`config.mk`:
```
export PLATFORM = asap7
export DESIGN_NAME = mpemu_mac
export DESIGN_NICKNAME = d
export VERILOG_FILES = /design/src/rtl/mpemu_mac_pkg.sv /design/src/rtl/mpemu_mac_stage.sv /design/src/rtl/mpemu_mac.sv
export SDC_FILE = /design/constraint.sdc
export NUM_CORES = 2
export LEC_CHECK = 0
export ABC_AREA = 0
export ABC_CLOCK_PERIOD_IN_PS = 2630
export BUFFER_PORTS_ARGS = -buffer_cell BUFx2_ASAP7_75t_R
export CORE_MARGIN = 1.5
export CORE_UTILIZATION = 40
export CORNER = TC
export CTS_BUF_LIST = BUFx4_ASAP7_75t_R BUFx8_ASAP7_75t_R BUFx16f_ASAP7_75t_R
export DETAILED_ROUTE_END_ITERATION = 16
export GPL_ROUTABILITY_DRIVEN = 1
export GPL_TIMING_DRIVEN = 0
export SYNTH_ARGS = -nofsm -noshare
export SYNTH_HDL_FRONTEND = slang
export SYNTH_SLANG_ARGS = --single-unit
```
`constraint.sdc`:
```
# times in ps, capacitances in fF
create_clock -name clk -period 2630 [get_ports clk]
set_input_delay 0 -clock clk [delete_from_list [all_inputs] [get_ports clk]]
set_output_delay 0 -clock clk [all_outputs]
set_load 0.5 [all_outputs]
```
`src/rtl/mpemu_mac_pkg.sv`:
```
// Shared types and helpers for the mpemu_mac pipelined fractional multiply-accumulate.
package mpemu_mac_pkg;

    typedef enum logic {
        RND_FLOOR   = 1'b0,
        RND_HALF_UP = 1'b1
    } rnd_mode_t;

    typedef struct packed {
        logic      first;
        logic      last;
        rnd_mode_t rnd;
    } flags_t;

    // Clocks from a sampled last_i to the matching valid_o pulse.
    function automatic int unsigned mac_latency(input int unsigned w, input int unsigned bps);
        return w / bps + 2;
    endfunction

endpackage

```
`src/rtl/mpemu_mac_stage.sv`:
```
// One shift-add step: retires BPS multiplier bits into the running partial product.
module mpemu_stage
    import mpemu_mac_pkg::*;
#(
    parameter int unsigned W   = 24,
    parameter int unsigned BPS = 4,
    parameter int unsigned IDX = 0
) (
    input  logic                    clk,
    input  logic                    rst,
    input  logic                    up_valid,
    input  flags_t                  up_flags,
    input  logic [W-1:0]            up_mpcand,
    input  logic [W-1:0]            up_mplier,
    input  logic signed [2*W-1:0]   up_psum,
    output logic                    dn_valid,
    output flags_t                  dn_flags,
    output logic [W-1:0]            dn_mpcand,
    output logic [W-1:0]            dn_mplier,
    output logic signed [2*W-1:0]   dn_psum
);

    // The most significant group carries the sign of the multiplier.
    localparam bit TOP = (IDX == W / BPS - 1);

    logic [BPS-1:0]          grp;
    logic signed [2*W-1:0]   cand_x;
    logic signed [2*W-1:0]   grp_x;
    logic signed [2*W-1:0]   term;

    always_comb begin
        grp    = up_mplier[IDX*BPS +: BPS];
        cand_x = {{W{up_mpcand[W-1]}}, up_mpcand};
        grp_x  = {{(2*W-BPS){TOP ? grp[BPS-1] : 1'b0}}, grp};
        term   = (cand_x * grp_x) <<< (IDX * BPS);
    end

    always_ff @(posedge clk) begin
        if (rst) begin
            dn_valid <= 1'b0;
        end else begin
            dn_valid <= up_valid;
        end
    end

    always_ff @(posedge clk) begin
        dn_flags  <= up_flags;
        dn_mpcand <= up_mpcand;
        dn_mplier <= up_mplier;
        dn_psum   <= up_psum + term;
    end

endmodule

```
`src/rtl/mpemu_mac.sv`:
```
// Pipelined signed Q1.(W-1) shift-add multiply-accumulate with framing, rounding and saturation.
module mpemu_mac
    import mpemu_mac_pkg::*;
#(
    parameter int unsigned W     = 24,
    parameter int unsigned BPS   = 4,
    parameter int unsigned GUARD = 4
) (
    input  logic         clk,
    input  logic         rst,
    input  logic         valid_i,
    input  logic         first_i,
    input  logic         last_i,
    input  logic         round_i,
    input  logic [W-1:0] mpcand_i,
    input  logic [W-1:0] mplier_i,
    output logic         valid_o,
    output logic [W-1:0] mprod_o,
    output logic         sat_o
);

    localparam int unsigned NST = W / BPS;
    localparam int unsigned AW  = 2 * W - 1 + GUARD;
    localparam logic signed [AW:0] HALF = (AW + 1)'(1) << (W - 2);
    localparam logic signed [AW:0] MAXV = (AW + 1)'((64'd1 << (W - 1)) - 64'd1);
    localparam logic signed [AW:0] MINV = ~MAXV;

    // Input register (stage 0)
    logic                  in_valid;
    flags_t                in_flags;
    logic [W-1:0]          in_mpcand;
    logic [W-1:0]          in_mplier;

    always_ff @(posedge clk) begin
        if (rst) begin
            in_valid <= 1'b0;
        end else begin
            in_valid <= valid_i;
        end
    end

    always_ff @(posedge clk) begin
        in_flags  <= '{first: first_i, last: last_i, rnd: rnd_mode_t'(round_i)};
        in_mpcand <= mpcand_i;
        in_mplier <= mplier_i;
    end

    // Shift-add chain
    logic [NST-1:0]                 v_s;
    flags_t [NST-1:0]               flg_s;
    logic [NST-1:0][W-1:0]          cand_s;
    logic [NST-1:0][W-1:0]          mplier_s;
    logic [NST-1:0][2*W-1:0]        psum_s;

    for (genvar k = 0; k < NST; k++) begin : g_stage
        if (k == 0) begin : g_head
            mpemu_stage #(.W(W), .BPS(BPS), .IDX(k)) u_stage (
                .clk       (clk),
                .rst       (rst),
                .up_valid  (in_valid),
                .up_flags  (in_flags),
                .up_mpcand (in_mpcand),
                .up_mplier (in_mplier),
                .up_psum   ('0),
                .dn_valid  (v_s[k]),
                .dn_flags  (flg_s[k]),
                .dn_mpcand (cand_s[k]),
                .dn_mplier (mplier_s[k]),
                .dn_psum   (psum_s[k])
            );
        end else begin : g_body
            mpemu_stage #(.W(W), .BPS(BPS), .IDX(k)) u_stage (
                .clk       (clk),
                .rst       (rst),
                .up_valid  (v_s[k-1]),
                .up_flags  (flg_s[k-1]),
                .up_mpcand (cand_s[k-1]),
                .up_mplier (mplier_s[k-1]),
                .up_psum   (psum_s[k-1]),
                .dn_valid  (v_s[k]),
                .dn_flags  (flg_s[k]),
                .dn_mpcand (cand_s[k]),
                .dn_mplier (mplier_s[k]),
                .dn_psum   (psum_s[k])
            );
        end
    end

    logic unused_tail;
    assign unused_tail = ^{cand_s[NST-1], mplier_s[NST-1]};

    // Accumulate stage: acc holds the open partial sum, fin the completed one awaiting emit.
    logic signed [2*W-1:0] prod;
    logic signed [AW-1:0]  prod_x;
    logic signed [AW-1:0]  acc_sum;
    logic signed [AW-1:0]  acc;
    logic signed [AW-1:0]  fin;
    rnd_mode_t             fin_rnd;
    logic                  fin_valid;

    always_comb begin
        prod    = psum_s[NST-1];
        prod_x  = AW'(prod);
        acc_sum = flg_s[NST-1].first ? prod_x : acc + prod_x;
    end

    always_ff @(posedge clk) begin
        if (rst) begin
            acc       <= '0;
            fin_valid <= 1'b0;
        end else begin
            fin_valid <= v_s[NST-1] & flg_s[NST-1].last;
            if (v_s[NST-1]) begin
                acc     <= flg_s[NST-1].last ? '0 : acc_sum;
                fin     <= acc_sum;
                fin_rnd <= flg_s[NST-1].rnd;
            end
        end
    end

    // Emit stage: optional half-LSB bias, floor shift, clamp to Q1.(W-1)
    logic signed [AW:0] biased;
    logic signed [AW:0] shifted;
    logic [W-1:0]       res;
    logic               clamp;

    always_comb begin
        biased  = (AW + 1)'(fin) + ((fin_rnd == RND_HALF_UP) ? HALF : '0);
        shifted = biased >>> (W - 1);
        clamp   = 1'b1;
        if (shifted > MAXV) begin
            res = {1'b0, {(W-1){1'b1}}};
        end else if (shifted < MINV) begin
            res = {1'b1, {(W-1){1'b0}}};
        end else begin
            res   = shifted[W-1:0];
            clamp = 1'b0;
        end
    end

    always_ff @(posedge clk) begin
        if (rst) begin
            valid_o <= 1'b0;
            mprod_o <= '0;
            sat_o   <= 1'b0;
        end else begin
            valid_o <= fin_valid;
            if (fin_valid) begin
                mprod_o <= res;
                sat_o   <= clamp;
            end
        end
    end

endmodule

```
==> run_results.csv <==
group,metric,value,unit
global_routing,grt_max_degree,25,
detailed_routing,wl,13600,µm
outcome,status,"completed",
cells_and_area,num-nets-final,6694,
floorplan,die_y,45.8,µm
global_routing,track_usage,7.72,%
floorplan,num_io_pins,80,
place,gp_congestion,0.564,
cells_and_area,area_growth,8.31,%
floorplan,die_area,0.00209,mm²
synthesis,synth_cell_types,42,
sta,fmax,955,MHz
sta,tightest_slew,158,ps
cells_and_area,final_area,792,µm²
clocking,cts.repair.resized,0,
synthesis,ys_top_cells_by_count,"854 x INVx1, 654 x NOR2x1, 616 x DFFHQNx1, 507 x XNOR2x2, 333 x OR2x2",
synthesis,async_reset_ff_share,0,%
sta,slew_violations,0,
place,dp.cells,6331,
pwr,power_leakage,634,nW
synthesis,ys_warn_count,1,
sta,min_period,1047,ps
critical_path,crit-reg2reg-launch,"g_stage[1].g_body.u_stage.dn_mplier[10]",
clocking,clk_latency,90,ps
critical_path,crit_required,2701,ps
min_path,holdCritStartpoint,"mplier_i[8]",
detailed_routing,first_pass_iters,4,
sta,setup_slack,1583,ps
synthesis,ys_seq_area_share,24.5,%
sta,setup_tns,0,ps
global_routing,grt-ovfl-total,0,
pwr,pwr-share-comb,61.5,%
pwr,power_frac_seq,25.8,%
place,hpwlAfterDp,11000,µm
synthesis,synth_flop_cell,"DFFHQNx1",
floorplan,initial_utilization,40.4,%
detailed_routing,ant_nets,0,
global_routing,grt_pass1_vias,44500,
clocking,cts.clk_slew.worst_paths,15,ps
pwr,p_sw,0.689,mW
sta,period_share,39.8,%
detailed_routing,initialDrtViolationCount,977,
critical_path,worst_setup_path_start_kind,"register",
min_path,min_path_type,"in2reg",
sta,hold_viol,0,
floorplan,rows,157,
detailed_routing,drc,0,
sta,finalClockSkew,13.4,ps
cells_and_area,antenna_cells,0,
clocking,clock-sinks,616,
global_routing,grt_pass1_wl,21800,µm
clocking,cts_made_buffers,40,
synthesis,yosys.area.top_type,"DFFHQNx1",
clocking,cts.htree.levels,2,
synthesis,netlist_instances,5860,
cells_and_area,fillers,8901,
synthesis,ys_ff_latch,616,
synthesis,syn_avg_cell_area,0.125,µm²
detailed_routing,vias_per_cell,6.85,
synthesis,yosysTopAreaCellShare,24.5,%
pwr,ir_drop,1.32,mV
cells_and_area,fin_cells,6757,
sta,setup_violations,0,
sta,maxSlewHeadroom,50.5,%
detailed_routing,vias,46300,
detailed_routing,post_drt_wl_per_cell,2.01,µm
sta,grt_setup_unrepaired,"false",
pwr,intPower,1.16,mW
critical_path,crit_start,"g_stage[1].g_body.u_stage.dn_mplier[10]",
clocking,ctsLongestPathBuffers,3,
critical_path,cp.arrival,1117,ps
flow_run,cap_violations,0,
pwr,netSwitchingFraction,37.1,%
pwr,clkPwrFrac,12.8,%
critical_path,crit_path_end_kind,"register",
floorplan,die_x,45.8,µm
synthesis,synth_nets,6221,
cells_and_area,drive_gt1_share,42.5,%
critical_path,crit_fanout,10,
synthesis,synthMostInstantiatedCell,"INVx1",
clocking,clockRootBuffer,"BUFx16f",
place,place_area,749,µm²
place,numPortBuffers,78,
critical_path,crit_type,"reg2reg",
clocking,cts_tree,"done",
synthesis,netlist_area,732,µm²
place,dpl_worst_slack,1572,ps
floorplan,core_area,0.00181,mm²
pwr,powerDensity,2340,mW/mm²
sta,fin_hold_ws,17.2,ps
synthesis,synth_area_leaders,"DFFHQNx1 25%, XNOR2x2 11%, FAx1 8.6%",
[cells by family (layout without fill, tap and decap cells)]
kind of cell,after synthesis,in the layout,synth area share [%]
flip-flops,616,616,24.5
adder cells (fa/ha/maj),548,548,12.9
AO/OA/AOI/OAI,926,926,15.0
AND/OR/NAND/NOR,1919,1919,23.7
buffers and inverters,1115,1619,7.74
XOR/XNOR,736,736,16.1
[power groups by stage]
stage	Combinational, mW	Sequential [mW]	Clock [mW]
3_5_place_dp	1.14	0.487	0
5_1_grt	1.19	0.482	0.251
6_report	1.14	0.478	0.237
3_3_place_gp	1.13	0.487	0
2_1_floorplan	1.03	0.473	0
4_1_cts	1.15	0.478	0.242
[area by class of cell]
class                           instances  area, µm²  area share (%)
Multi-Input combinational cell       4129        495            62.5
Sequential cell                       616        180            22.7
Inverter                              854       37.4            4.71
Timing Repair Buffer                  431       31.4            3.96
Buffer                                261       19.3            2.43
Clock buffer                           51       15.2            1.92
Tap cell                              393       11.5            1.45
Clock inverter                         22       2.73           0.344
[worst paths after layout]
check	end	slack, ps	cells past startpoint
setup reg to reg	g_stage[2].g_body.u_stage.dn_psum[38]	1583	26
hold / removal	in_mplier[8]	17	7
setup / recovery	g_stage[2].g_body.u_stage.dn_psum[38]	1583	26
hold reg to reg	g_stage[1].g_body.u_stage.dn_flags[2]	32	1
[sequential cells by signal, summed over array words and instances (netlist names), 20 cells and up]
signal	count
g_stage.g_head.u_stage.dn_mplier	20
mprod_o	24
g_stage.g_head.u_stage.dn_psum	28
g_stage.g_body.u_stage.dn_mplier	40
acc	51
in_mplier	24
g_stage.g_body.u_stage.dn_mpcand	96
g_stage.g_body.u_stage.dn_psum	224
g_stage.g_head.u_stage.dn_mpcand	24
fin	29
in_mpcand	24
[per-stage QoR]
step,total power [mW],utilization (%)
after floorplan,1.51,-
after global routing,1.93,43.8
final,1.85,43.8
after CTS,1.87,43.8
after global placement,1.62,41.4
after detailed placement,1.62,41.4
[cell usage in the layout, fill, tap and decap left out, types with 34 or more instances in the layout]
cell type  synthesis  final
OR2x2            333    333
AND2x2           248    248
AO21x1           231    231
OA211x2          106    106
MAJx2            241    241
DFFHQNx1         616    616
AOI21x1           65     65
XOR2x2           229    229
OA21x2           188    188
OR4x1             60     60
NOR2x1           654    654
NAND2x1          183    183
FAx1             307    307
AND3x1           121    121
OR3x1            213    213
OAI21x1           87     87
AO22x1            47     47
XNOR2x2          507    507
BUFx2            256    687
INVx1            854    854
AND4x1            37     37
AO221x1           34     34
BUFx16f            0     44
[worst max-delay path, stage by stage, from the launching register on]
cell and delay [ps]:
DFFHQNx1 49, BUFx2 43, BUFx2 51, BUFx2 51, NOR2x1 23, XNOR2x2 34, FAx1 38, INVx1 20
FAx1 85, FAx1 84, OR2x2 38, AOI21x1 13, INVx1 15, FAx1 25, MAJx2 34, MAJx2 30
OA211x2 35, OR4x1 38, AO22x1 33, MAJx2 33, OAI21x1 25, AOI21x1 28, AO21x1 41, OR3x1 45
AOI22x1 30, FAx1 60, INVx1 16
[metal layers]
layer  GRT usage [%]  wire length (µm)  vias to the layer above
M7                 0                 0                        -
M6                 0                 0                        0
M2              17.0              5330                    25900
M5              1.14               245                        0
M1                 -                 -                    19100
M3              18.0              7500                     1192
M4             0.872               525                      144
[what timing repair did]
item | 4_1_cts | 5_1_grt
hold endpoints to repair | 71 | 0
setup buffers | 0 | 0
setup endpoints to repair | 0 | 0
hold buffers | 353 | 0
Power figures use the tool's default switching activity.
